## src/rtl/axi_stream_pkg.sv

```systemverilog
// rtl/axi_stream_pkg.sv - shared beat-record layout helpers and byte popcount
package axi_stream_pkg;

  localparam int default_byte_width = 4;
  localparam int max_bytes          = 64;

  // FIFO entry layout, LSB first: tdata, tkeep, tstrb, tlast.
  function automatic int beat_rec_width(input int byte_width);
    return 8 * byte_width + 2 * byte_width + 1;
  endfunction

  function automatic int beat_keep_lsb(input int byte_width);
    return 8 * byte_width;
  endfunction

  function automatic int beat_strb_lsb(input int byte_width);
    return 9 * byte_width;
  endfunction

  function automatic int beat_last_bit(input int byte_width);
    return 10 * byte_width;
  endfunction

  function automatic int unsigned popcount(input logic [max_bytes-1:0] v);
    int unsigned n;
    n = 0;
    for (int i = 0; i < max_bytes; i++) begin
      n += {31'd0, v[i]};
    end
    return n;
  endfunction

endpackage

```

## src/rtl/axi_stream_slave_fifo_if.sv

```systemverilog
// rtl/axi_stream_slave_fifo_if.sv - AXI4-Stream master-to-slave beat channel
interface axi_stream_slave_fifo_if #(
  parameter int byte_width = 4
);
  logic                    tvalid;
  logic                    tready;
  logic [8*byte_width-1:0] tdata;
  logic [byte_width-1:0]   tstrb;
  logic [byte_width-1:0]   tkeep;
  logic                    tlast;

  modport master (output tvalid, tdata, tstrb, tkeep, tlast, input tready);
  modport slave  (input tvalid, tdata, tstrb, tkeep, tlast, output tready);
endinterface

```

## src/rtl/sync_fifo.sv

```systemverilog
// rtl/sync_fifo.sv - synchronous FIFO with extra-MSB pointers and occupancy output
module sync_fifo #(
  parameter int width      = 8,
  parameter int depth_log2 = 4
) (
  input  logic                clk,
  input  logic                reset,
  input  logic                push,
  input  logic [width-1:0]    push_data,
  input  logic                pop,
  output logic [width-1:0]    pop_data,
  output logic                full,
  output logic                empty,
  output logic [depth_log2:0] fill
);
  localparam int depth = 1 << depth_log2;
  localparam logic [depth_log2:0] ptr_one = (depth_log2 + 1)'(1);

  logic [width-1:0]    mem [depth];
  logic [depth_log2:0] wr_ptr;
  logic [depth_log2:0] rd_ptr;
  logic                do_push;
  logic                do_pop;

  assign empty    = (wr_ptr == rd_ptr);
  assign full     = (wr_ptr[depth_log2] != rd_ptr[depth_log2]) &&
                    (wr_ptr[depth_log2-1:0] == rd_ptr[depth_log2-1:0]);
  assign fill     = wr_ptr - rd_ptr;
  assign do_push  = push && !full;
  assign do_pop   = pop && !empty;
  assign pop_data = mem[rd_ptr[depth_log2-1:0]];

  always_ff @(posedge clk) begin
    if (do_push) begin
      mem[wr_ptr[depth_log2-1:0]] <= push_data;
    end
  end

  always_ff @(posedge clk or posedge reset) begin
    if (reset) begin
      wr_ptr <= '0;
      rd_ptr <= '0;
    end else begin
      if (do_push) wr_ptr <= wr_ptr + ptr_one;
      if (do_pop)  rd_ptr <= rd_ptr + ptr_one;
    end
  end

endmodule

```

## src/rtl/axi_stream_slave_fifo.sv

```systemverilog
// rtl/axi_stream_slave_fifo.sv - AXI4-Stream sink: FIFO buffering, traffic counters, protocol checks
module axi_stream_slave_fifo
  import axi_stream_pkg::*;
#(
  parameter int byte_width  = default_byte_width,
  parameter int depth_log2  = 4,
  parameter int count_width = 32
) (
  input  logic                      clk,
  input  logic                      reset,
  axi_stream_slave_fifo_if.slave    s,
  output logic                      rd_valid,
  input  logic                      rd_ready,
  output logic [8*byte_width-1:0]   rd_data,
  output logic [byte_width-1:0]     rd_keep,
  output logic [byte_width-1:0]     rd_strb,
  output logic                      rd_last,
  output logic [depth_log2:0]       fill,
  output logic [count_width-1:0]    beat_count,
  output logic [count_width-1:0]    byte_count,
  output logic [15:0]               packet_count,
  output logic                      err_strb,
  output logic                      err_stable
);
  localparam int rec_w    = beat_rec_width(byte_width);
  localparam int keep_lsb = beat_keep_lsb(byte_width);
  localparam int strb_lsb = beat_strb_lsb(byte_width);
  localparam int last_bit = beat_last_bit(byte_width);
  localparam logic [depth_log2:0] almost_full = (depth_log2 + 1)'((1 << depth_log2) - 1);

  logic             tready_q;
  logic             tready_d;
  logic             accept;
  logic             push;
  logic             pop;
  logic             full;
  logic             empty;
  logic [rec_w-1:0] push_rec;
  logic [rec_w-1:0] head_rec;
  logic             armed_q;
  logic             prev_valid;
  logic             prev_ready;
  logic [rec_w-1:0] prev_rec;
  logic             strb_bad;
  logic             stable_bad;

  assign s.tready = tready_q;
  assign accept   = s.tvalid && tready_q;
  // Empty non-last beats carry nothing worth keeping; empty last beats still mark the boundary.
  assign push     = accept && ((s.tkeep != '0) || s.tlast);
  assign pop      = rd_valid && rd_ready;
  assign push_rec = {s.tlast, s.tstrb, s.tkeep, s.tdata};

  assign rd_valid = !empty;
  assign rd_data  = head_rec[8*byte_width-1:0];
  assign rd_keep  = head_rec[keep_lsb +: byte_width];
  assign rd_strb  = head_rec[strb_lsb +: byte_width];
  assign rd_last  = head_rec[last_bit];

  // Ready for next cycle looks at post-edge occupancy so a full FIFO never sees an extra push.
  assign tready_d = pop || !(full || (push && (fill == almost_full)));

  assign strb_bad   = s.tvalid && ((s.tstrb & ~s.tkeep) != '0);
  assign stable_bad = armed_q && prev_valid && !prev_ready &&
                      (!s.tvalid || (push_rec != prev_rec));

  sync_fifo #(
    .width      (rec_w),
    .depth_log2 (depth_log2)
  ) u_fifo (
    .clk       (clk),
    .reset     (reset),
    .push      (push),
    .push_data (push_rec),
    .pop       (pop),
    .pop_data  (head_rec),
    .full      (full),
    .empty     (empty),
    .fill      (fill)
  );

  always_ff @(posedge clk or posedge reset) begin
    if (reset) begin
      tready_q     <= 1'b0;
      armed_q      <= 1'b0;
      prev_valid   <= 1'b0;
      prev_ready   <= 1'b0;
      prev_rec     <= '0;
      beat_count   <= '0;
      byte_count   <= '0;
      packet_count <= '0;
      err_strb     <= 1'b0;
      err_stable   <= 1'b0;
    end else begin
      tready_q   <= tready_d;
      armed_q    <= 1'b1;
      prev_valid <= s.tvalid;
      prev_ready <= tready_q;
      prev_rec   <= push_rec;
      if (accept) begin
        beat_count   <= beat_count + count_width'(1);
        byte_count   <= byte_count + count_width'(popcount(max_bytes'(s.tkeep)));
        packet_count <= packet_count + 16'(s.tlast);
      end
      if (strb_bad)   err_strb   <= 1'b1;
      if (stable_bad) err_stable <= 1'b1;
    end
  end

endmodule

```

## src/flat_wrapper.sv

```systemverilog
// flat-port wrapper written by rule: the top's interface ports become plain ports
module axi_stream_slave_fifo_flat import axi_stream_pkg::*;
#(
  parameter int byte_width  = default_byte_width,
  parameter int depth_log2  = 4,
  parameter int count_width = 32
)
  (clk, reset, rd_valid, rd_ready, rd_data, rd_keep, rd_strb, rd_last, fill, beat_count, byte_count, packet_count, err_strb, err_stable, s_tvalid, s_tdata, s_tstrb, s_tkeep, s_tlast, s_tready);
  axi_stream_slave_fifo_if #(.byte_width(byte_width)) s_i ();
  input  logic clk;
  input  logic reset;
  output logic rd_valid;
  input  logic rd_ready;
  output logic [8*byte_width-1:0] rd_data;
  output logic [byte_width-1:0] rd_keep;
  output logic [byte_width-1:0] rd_strb;
  output logic rd_last;
  output logic [depth_log2:0] fill;
  output logic [count_width-1:0] beat_count;
  output logic [count_width-1:0] byte_count;
  output logic [15:0] packet_count;
  output logic err_strb;
  output logic err_stable;
  input wire logic [$bits(s_i.tvalid)-1:0] s_tvalid;
  input wire logic [$bits(s_i.tdata)-1:0] s_tdata;
  input wire logic [$bits(s_i.tstrb)-1:0] s_tstrb;
  input wire logic [$bits(s_i.tkeep)-1:0] s_tkeep;
  input wire logic [$bits(s_i.tlast)-1:0] s_tlast;
  output wire logic [$bits(s_i.tready)-1:0] s_tready;
  assign s_i.tvalid = s_tvalid;
  assign s_i.tdata = s_tdata;
  assign s_i.tstrb = s_tstrb;
  assign s_i.tkeep = s_tkeep;
  assign s_i.tlast = s_tlast;
  assign s_tready = s_i.tready;
  axi_stream_slave_fifo #(.byte_width(byte_width), .depth_log2(depth_log2), .count_width(count_width)) u_core (.clk(clk), .reset(reset), .s(s_i), .rd_valid(rd_valid), .rd_ready(rd_ready), .rd_data(rd_data), .rd_keep(rd_keep), .rd_strb(rd_strb), .rd_last(rd_last), .fill(fill), .beat_count(beat_count), .byte_count(byte_count), .packet_count(packet_count), .err_strb(err_strb), .err_stable(err_stable));
endmodule
```

## config.mk

```make
export PLATFORM = ihp-sg13g2
export DESIGN_NAME = axi_stream_slave_fifo_flat
export DESIGN_NICKNAME = d
export VERILOG_FILES = /design/src/rtl/axi_stream_pkg.sv /design/src/rtl/axi_stream_slave_fifo_if.sv /design/src/rtl/sync_fifo.sv /design/src/rtl/axi_stream_slave_fifo.sv /design/src/flat_wrapper.sv
export SDC_FILE = /design/constraint.sdc
export NUM_CORES = 1
export LEC_CHECK = 0
export ABC_AREA = 1
export BUFFER_PORTS_ARGS = -buffer_cell sg13g2_buf_2
export CAP_MARGIN = 15
export CORE_UTILIZATION = 62
export CTS_BUF_LIST = sg13g2_buf_4 sg13g2_buf_8
export DETAILED_ROUTE_END_ITERATION = 10
export PLACE_DENSITY = 0.83
export SETUP_SLACK_MARGIN = 0.3
export SLEW_MARGIN = 25
export SYNTH_ARGS = -nofsm -noshare
export SYNTH_HDL_FRONTEND = slang
export SYNTH_HIERARCHICAL = 1
export SYNTH_SLANG_ARGS = --single-unit
```

## constraint.sdc

```tcl
create_clock -name clk -period 4 [get_ports clk]
set_input_delay 0.6 -clock clk [delete_from_list [all_inputs] [get_ports clk]]
set_output_delay 0.6 -clock clk [all_outputs]
set_load 0.05 [all_outputs]
```

# == After elaboration in Yosys (flattened, before gate mapping) ==
# Memory sizes are Yosys's and may differ from the RTL's.
# Index checks and enable logic that the tools add are counted.
# totals
mem_bits_ro,0
n_memories,1
ramBits,656
in_bits,45
out_inout_bits,130
latch_bits,0
elab_cells,53
ff_bits,137
# op_classes
multipliers,0
mux,2
div_mod_pow,0
n_eq_ne,5
shifts,0
bitwise_logic,2
n_addsub,9
n_lt_le_gt_ge,0
reduce_logical,22
# memory_table
name,words,width,read_ports,rd_ports_with_merged_regs,wr,line_no,rtl
u_core.u_fifo.mem,16,41,1,0,1,sync_fifo.sv:19,logic [width-1:0] mem [depth];
# ops
cell,n
$add 32x1->32,2
$ne 41x41->1,1
$add 32x1->32 const B,1
$add 32x32->32,1
$add 16x1->16,1
$logic_and 1x1->1,11
$add 5x1->5 const B,2
$reduce_bool 4->1,2
$eq 5x4->1 const B,1
$eq 5x5->1,1
$logic_not 1->1,5
$sub 5x5->5,1
$and 4x4->4,1
$eq 4x4->1,1
$logic_or 1x1->1,4
$not 4->4,1
$add 1x1->2,1
$mux 1,2
$ne 1x1->1,1

# == Longest topological paths before layout ==
# logic_depth
depth_word,7
mapped_depth,14
ltp_nobuf,14

# == Cells and area by module ==
# Netlist, hierarchy kept.
# modules_own_cells
mod,cells_per_inst,area_per_inst_um2,n_inst
sync_fifo,4228,65279.9,1
axi_stream_slave_fifo,522,9968.0,1

# == Worst setup path after synthesis ==
# Ideal clock, no wire load.
# synth_path
path_kind,input to register
start,in s_tlast
end,reg u_core.packet_count[15]
path_buffers,0
stages,14
setup_slack_ns,2.073
t_arrival_ns,1.798
required_ns,3.871
cell_sequence,nand3_1 nor2_1 nand2_1 nor2_1 nand2_1 nor2_1 nand2_2 nor2_2 nand4_1 nor2_2 nand2_1 nor2b_2 nand2_1 xnor2_1
# synth_between
elab_chain_cells,1
# synth_rtl
element,line_no,rtl
start: declaration,flat_wrapper.sv:28,input wire logic [$bits(s_i.tlast)-1:0] s_tlast;
$add 16x1->16,axi_stream_slave_fifo.sv:103,packet_count <= packet_count + 16'(s.tlast);
end signal: assignment,axi_stream_slave_fifo.sv:103,
end: declaration,axi_stream_slave_fifo.sv:21,"output logic [15:0] packet_count,"
# No other way between the ends.
# A chain may end at the register's enable or synchronous reset.

# == Worst setup path in the final report ==
# layout_path
start,reg u_core.u_fifo.rd_ptr[1]
end,out rd_data[7]
# layout_between
elab_chain_cells,1
# layout_rtl
element,line_no,rtl
start: declaration,sync_fifo.sv:21,logic [depth_log2:0] rd_ptr;
start signal: assignment,sync_fifo.sv:45,if (do_pop) rd_ptr <= rd_ptr + ptr_one;
$mem_v2 16x41,-,
end: declaration,flat_wrapper.sv:14,output logic [8*byte_width-1:0] rd_data;
# No other way between the ends.

==> impl_metrics.env <==
export IMPL_status="finished, violations left"
export IMPL_failed_checks="fanout limit"
export IMPL_power_density_nw_per_um2=380
export IMPL_area_growth_pct=10.4
export IMPL_ys_ff_latch=793
export IMPL_r2r_setup_slack_ps=1450
export IMPL_floorplan_tapcells=0
export IMPL_post_place_ws_ps=1070
export IMPL_rr_startpoint="u_core/u_fifo/rd_ptr[0]$_DFFE_PP0P_"
export IMPL_antenna_cells=0
export IMPL_timing_worst_setup_path_type="reg -> out"
export IMPL_cp_slowest_stage_delay_ps=500
export IMPL_postSynthCellCount=4750
export IMPL_final_hold_viol_count=0
export IMPL_cts_max_path_buffers=3
export IMPL_period_minus_slack_ps=3460
export IMPL_cts_buffers=117
export IMPL_worstPathCellList="inv_1 -> nor2_1 -> buf_1 -> buf_1 -> buf_1 -> a21oi_1 -> nand3_1 -> a21oi_1 -> a21oi_1 -> buf_2"
export IMPL_timing_worst_slew_pin_value_ps=914
export IMPL_cts_setup_buffers=0
export IMPL_fin_tns_setup_ps=0
export IMPL_syn_mean_instance_area_um2=15.8
export IMPL_area_share_of_the_largest_cell_type_after_synthesis_pct=51.6
export IMPL_gp_routability_congestion=0.512
export IMPL_crit_reg2reg_capture="u_core/u_fifo/mem[4][9]$_DFFE_PP_"
export IMPL_wl_metal2_um=83100
export IMPL_hold_ws_ps=235
export IMPL_rr_worst_depth=12
export IMPL_pins_over_their_fanout_limit=1
export IMPL_totalWireLength_um=174000
export IMPL_clk_pin_slew_worst_paths_ps=30
export IMPL_grt_overflow=0
export IMPL_place_hpwl_um=133000
export IMPL_antenna_left=0
export IMPL_ys_warn_count=5
export IMPL_power_leakage_nw=2680
export IMPL_critPathCaptureType="primary output"
export IMPL_tritoncts_clock_tree="built"
export IMPL_critical_path_startpoint_category="register"
export IMPL_port_buffer_count=174
export IMPL_worstHoldEndpoint="u_core/prev_ready$_DFF_PP0_"
export IMPL_maximum_number_of_pins_on_one_net_before_global_route_repair=17
export IMPL_wl_per_cell_um=29.7
export IMPL_max_cap_violations=0
export IMPL_grt_use_total_pct=15.1
export IMPL_maximum_fanout_along_the_worst_path=8
export IMPL_sequential_share_of_the_synthesized_area_pct=51.6
export IMPL_placement_rows=91
export IMPL_share_seq_of_total_power_pct=52.2
export IMPL_critPathTopFamily="buffers and inverters"
export IMPL_dr_pass1_iters=6
export IMPL_critical_path_depth=10
export IMPL_vias=36000
export IMPL_timing_fmax_ghz=0.289
export IMPL_drc=0
export IMPL_antenna_found_initial=0
export IMPL_post_cts_resized_instances=0
export IMPL_numClockSinks=793
export IMPL_holdBufCountCts=0
export IMPL_io_pin_count=175
export IMPL_setup_ws_ps=545
export IMPL_critical_path_slowest_cell="sg13g2_nor2_1"
export IMPL_die_height_um=383
export IMPL_synthFlopType="sg13g2_dfrbpq_1"
export IMPL_grt_pass1_vias=35200
export IMPL_rsz0062_at_grt="false"
export IMPL_dr_wl_metal3_um=77900
export IMPL_critPathBufInv=5
export IMPL_max_slew_margin_pct=63.6
export IMPL_die_area_um2=147000
export IMPL_finalMaxSlewViolations=0
export IMPL_h_tree_depth=4
export IMPL_power_ir_vdd_worst_mv=10.7
export IMPL_synth_cell_type_count=32
export IMPL_final_layout_size_suffix_gt1_share_pct=9.55
export IMPL_synth_largest_area_cell="sg13g2_dfrbpq_1"
export IMPL_ys_top_cells_by_count="sg13g2_nand2_1, sg13g2_nand3_1, sg13g2_dfrbpq_1"
export IMPL_internal_power_mw=21.1
export IMPL_post_route_period_util_pct=86.4
export IMPL_switching_share_pct=33.0
export IMPL_required_time_at_the_worst_slack_endpoint_ps=3400
export IMPL_p_clk_share_pct=14.0
export IMPL_yosys_cell_count_top_type="sg13g2_nand2_1"
export IMPL_data_arrival_at_the_endpoint_of_the_critical_path_ps=2860
export IMPL_min_path_cells=0
export IMPL_drtIter0Drc=2967
export IMPL_nFillCells=5873
export IMPL_syn_area_um2=75300
export IMPL_chipWidth_um=383
export IMPL_fp_coreArea_um2=120000
export IMPL_hold_class="reg -> reg"
export IMPL_min_delay_start="u_core/s.tready$_DFF_PP0_"
export IMPL_start_util_pct=62.9
export IMPL_setup_viol_count_final=0
export IMPL_via_per_inst=6.12
export IMPL_clock_tree_root_cell="sg13g2_buf_8"
export IMPL_switching_power_mw=10.4
export IMPL_pwr_share_comb_pct=33.8
export IMPL_nNetsFinal=5915
export IMPL_grt_pass1_wl_um=261000
export IMPL_worst_skew_pair_late_latency_ps=410
export IMPL_metal4_length_um=13000
export IMPL_worst_clock_skew_on_the_final_layout_ps=14.6
export IMPL_yosys_top_cells_area="sg13g2_dfrbpq_1, sg13g2_nand2_1, sg13g2_nand3_1"
-- metal layers --
| layer | vias up | GRT usage (%) | share of wire, % |
|---|---|---|---|
| Metal1 | 17700 | - | - |
| Metal2 | 16500 | 36.1 | 48 |
| Metal3 | 1755 | 24.2 | 45 |
| Metal4 | 51 | 1.08 | 7.5 |
| Metal5 | - | 0 | 0.19 |
-- worst reg2reg max path: stages, from the launching register on --
cell and delay, ps:
sg13g2_dfrbpq_1 270, sg13g2_buf_1 210, sg13g2_xnor2_1 180, sg13g2_nand2_2 80, sg13g2_nor2_2 40, sg13g2_nand2_2 40
sg13g2_buf_1 160, sg13g2_buf_1 200, sg13g2_nand4_1 540, sg13g2_buf_1 320, sg13g2_buf_1 260, sg13g2_nand2_2 60
sg13g2_nand2_1 60
-- final cells by class --
| type | count | area (um^2) | area share, % |
|---|---|---|---|
| timing repair buffer | 788 | 6060 | 7.29 |
| inverter | 98 | 546 | 0.658 |
| clock inverter | 1 | 10.9 | 0.0131 |
| tie | 657 | 4770 | 5.74 |
| clock buffer | 130 | 3070 | 3.69 |
| multi-input combinational | 3415 | 29800 | 35.8 |
| sequential | 793 | 38800 | 46.8 |
-- worst max-delay path by stage --
stage | from | to | slack (ps)
after floorplan | reset | u_core/armed_q$_DFF_PP0_ | 1020
after global placement | u_core/u_fifo/rd_ptr[1]$_DFFE_PP0P_ | rd_data[4] | 1080
after detailed placement | u_core/u_fifo/rd_ptr[1]$_DFFE_PP0P_ | rd_data[7] | 1070
after CTS | u_core/u_fifo/rd_ptr[1]$_DFFE_PP0P_ | rd_data[7] | 600
after global routing | u_core/u_fifo/rd_ptr[1]$_DFFE_PP0P_ | rd_data[7] | 380
final | u_core/u_fifo/rd_ptr[1]$_DFFE_PP0P_ | rd_data[7] | 540
-- flip-flops by register name, summed over array words and instances, names as in the netlist --
name / cells
u_core/u_fifo/mem: 656
u_core/prev_rec: 41
u_core/beat_count: 32
u_core/byte_count: 32
u_core/packet_count: 16
u_core/u_fifo/rd_ptr: 5
u_core/u_fifo/wr_ptr: 5
u_core/armed_q: 1
u_core/err_stable: 1
u_core/err_strb: 1
u_core/prev_ready: 1
u_core/prev_valid: 1
u_core/s.tready: 1
-- power groups by stage --
stage	Sequential [mW]	Combinational (mW)	Clock, mW
after floorplan	16.3	7.65	0
after global placement	16.5	10.1	0
after detailed placement	16.5	10.4	0
after CTS	16.4	10.5	4.37
after global routing	16.7	11.6	4.64
final	16.5	10.7	4.41
-- per-stage QoR --
step / cell area [um^2] / utilization [%] / std cells / total power, mW
2_1_floorplan: 80000 / - / 5405 / 23.9
3_3_place_gp: 80000 / 66.8 / 5751 / 26.6
3_5_place_dp: 80000 / 66.8 / 5751 / 26.9
4_1_cts: 83100 / 69.4 / 5882 / 31.3
5_1_grt: 83100 / 69.4 / 5882 / 32.9
6_report: 83100 / 69.4 / 5882 / 31.6
-- kinds of logic after synthesis --
logic type	synth area share, %
compound gates	3.46
mux	0.0723
other cells	0.0193
xor+xnor	1.91
simple gates	34.1
buf+inv	8.82
flops	51.6
-- cells in the final DEF (no fill, tap or decap) --
cell type        synthesis  final
sg13g2_a21oi_1         165    165
sg13g2_nor4_1           10     10
sg13g2_a21o_1            2      2
sg13g2_nand4_1          30     30
sg13g2_nor2b_1          33     33
sg13g2_inv_1            93     93
sg13g2_nor2_1          101    101
sg13g2_nor2_2           10     10
sg13g2_mux2_1            3      3
sg13g2_inv_2             4      4
sg13g2_buf_2            52    182
sg13g2_nor3_2           12     12
sg13g2_a22oi_1          65     65
sg13g2_nand2b_1        297    297
sg13g2_xnor2_1          72     72
sg13g2_tiehi             2    657
sg13g2_nor2b_2           3      3
sg13g2_buf_8            98    130
sg13g2_and2_1            2      2
sg13g2_nand3_1         976    976
sg13g2_nand2_1        1311   1311
sg13g2_dfrbpq_1        793    793
sg13g2_a221oi_1          7      7
sg13g2_nor3_1           35     35
sg13g2_xor2_1           27     27
sg13g2_buf_1           218    605
sg13g2_buf_4            53      1
sg13g2_o21ai_1          30     30
sg13g2_nand3b_1          6      6
sg13g2_nand2_2         218    218
sg13g2_inv_4             1      2
Power figures use the tool's default switching activity.
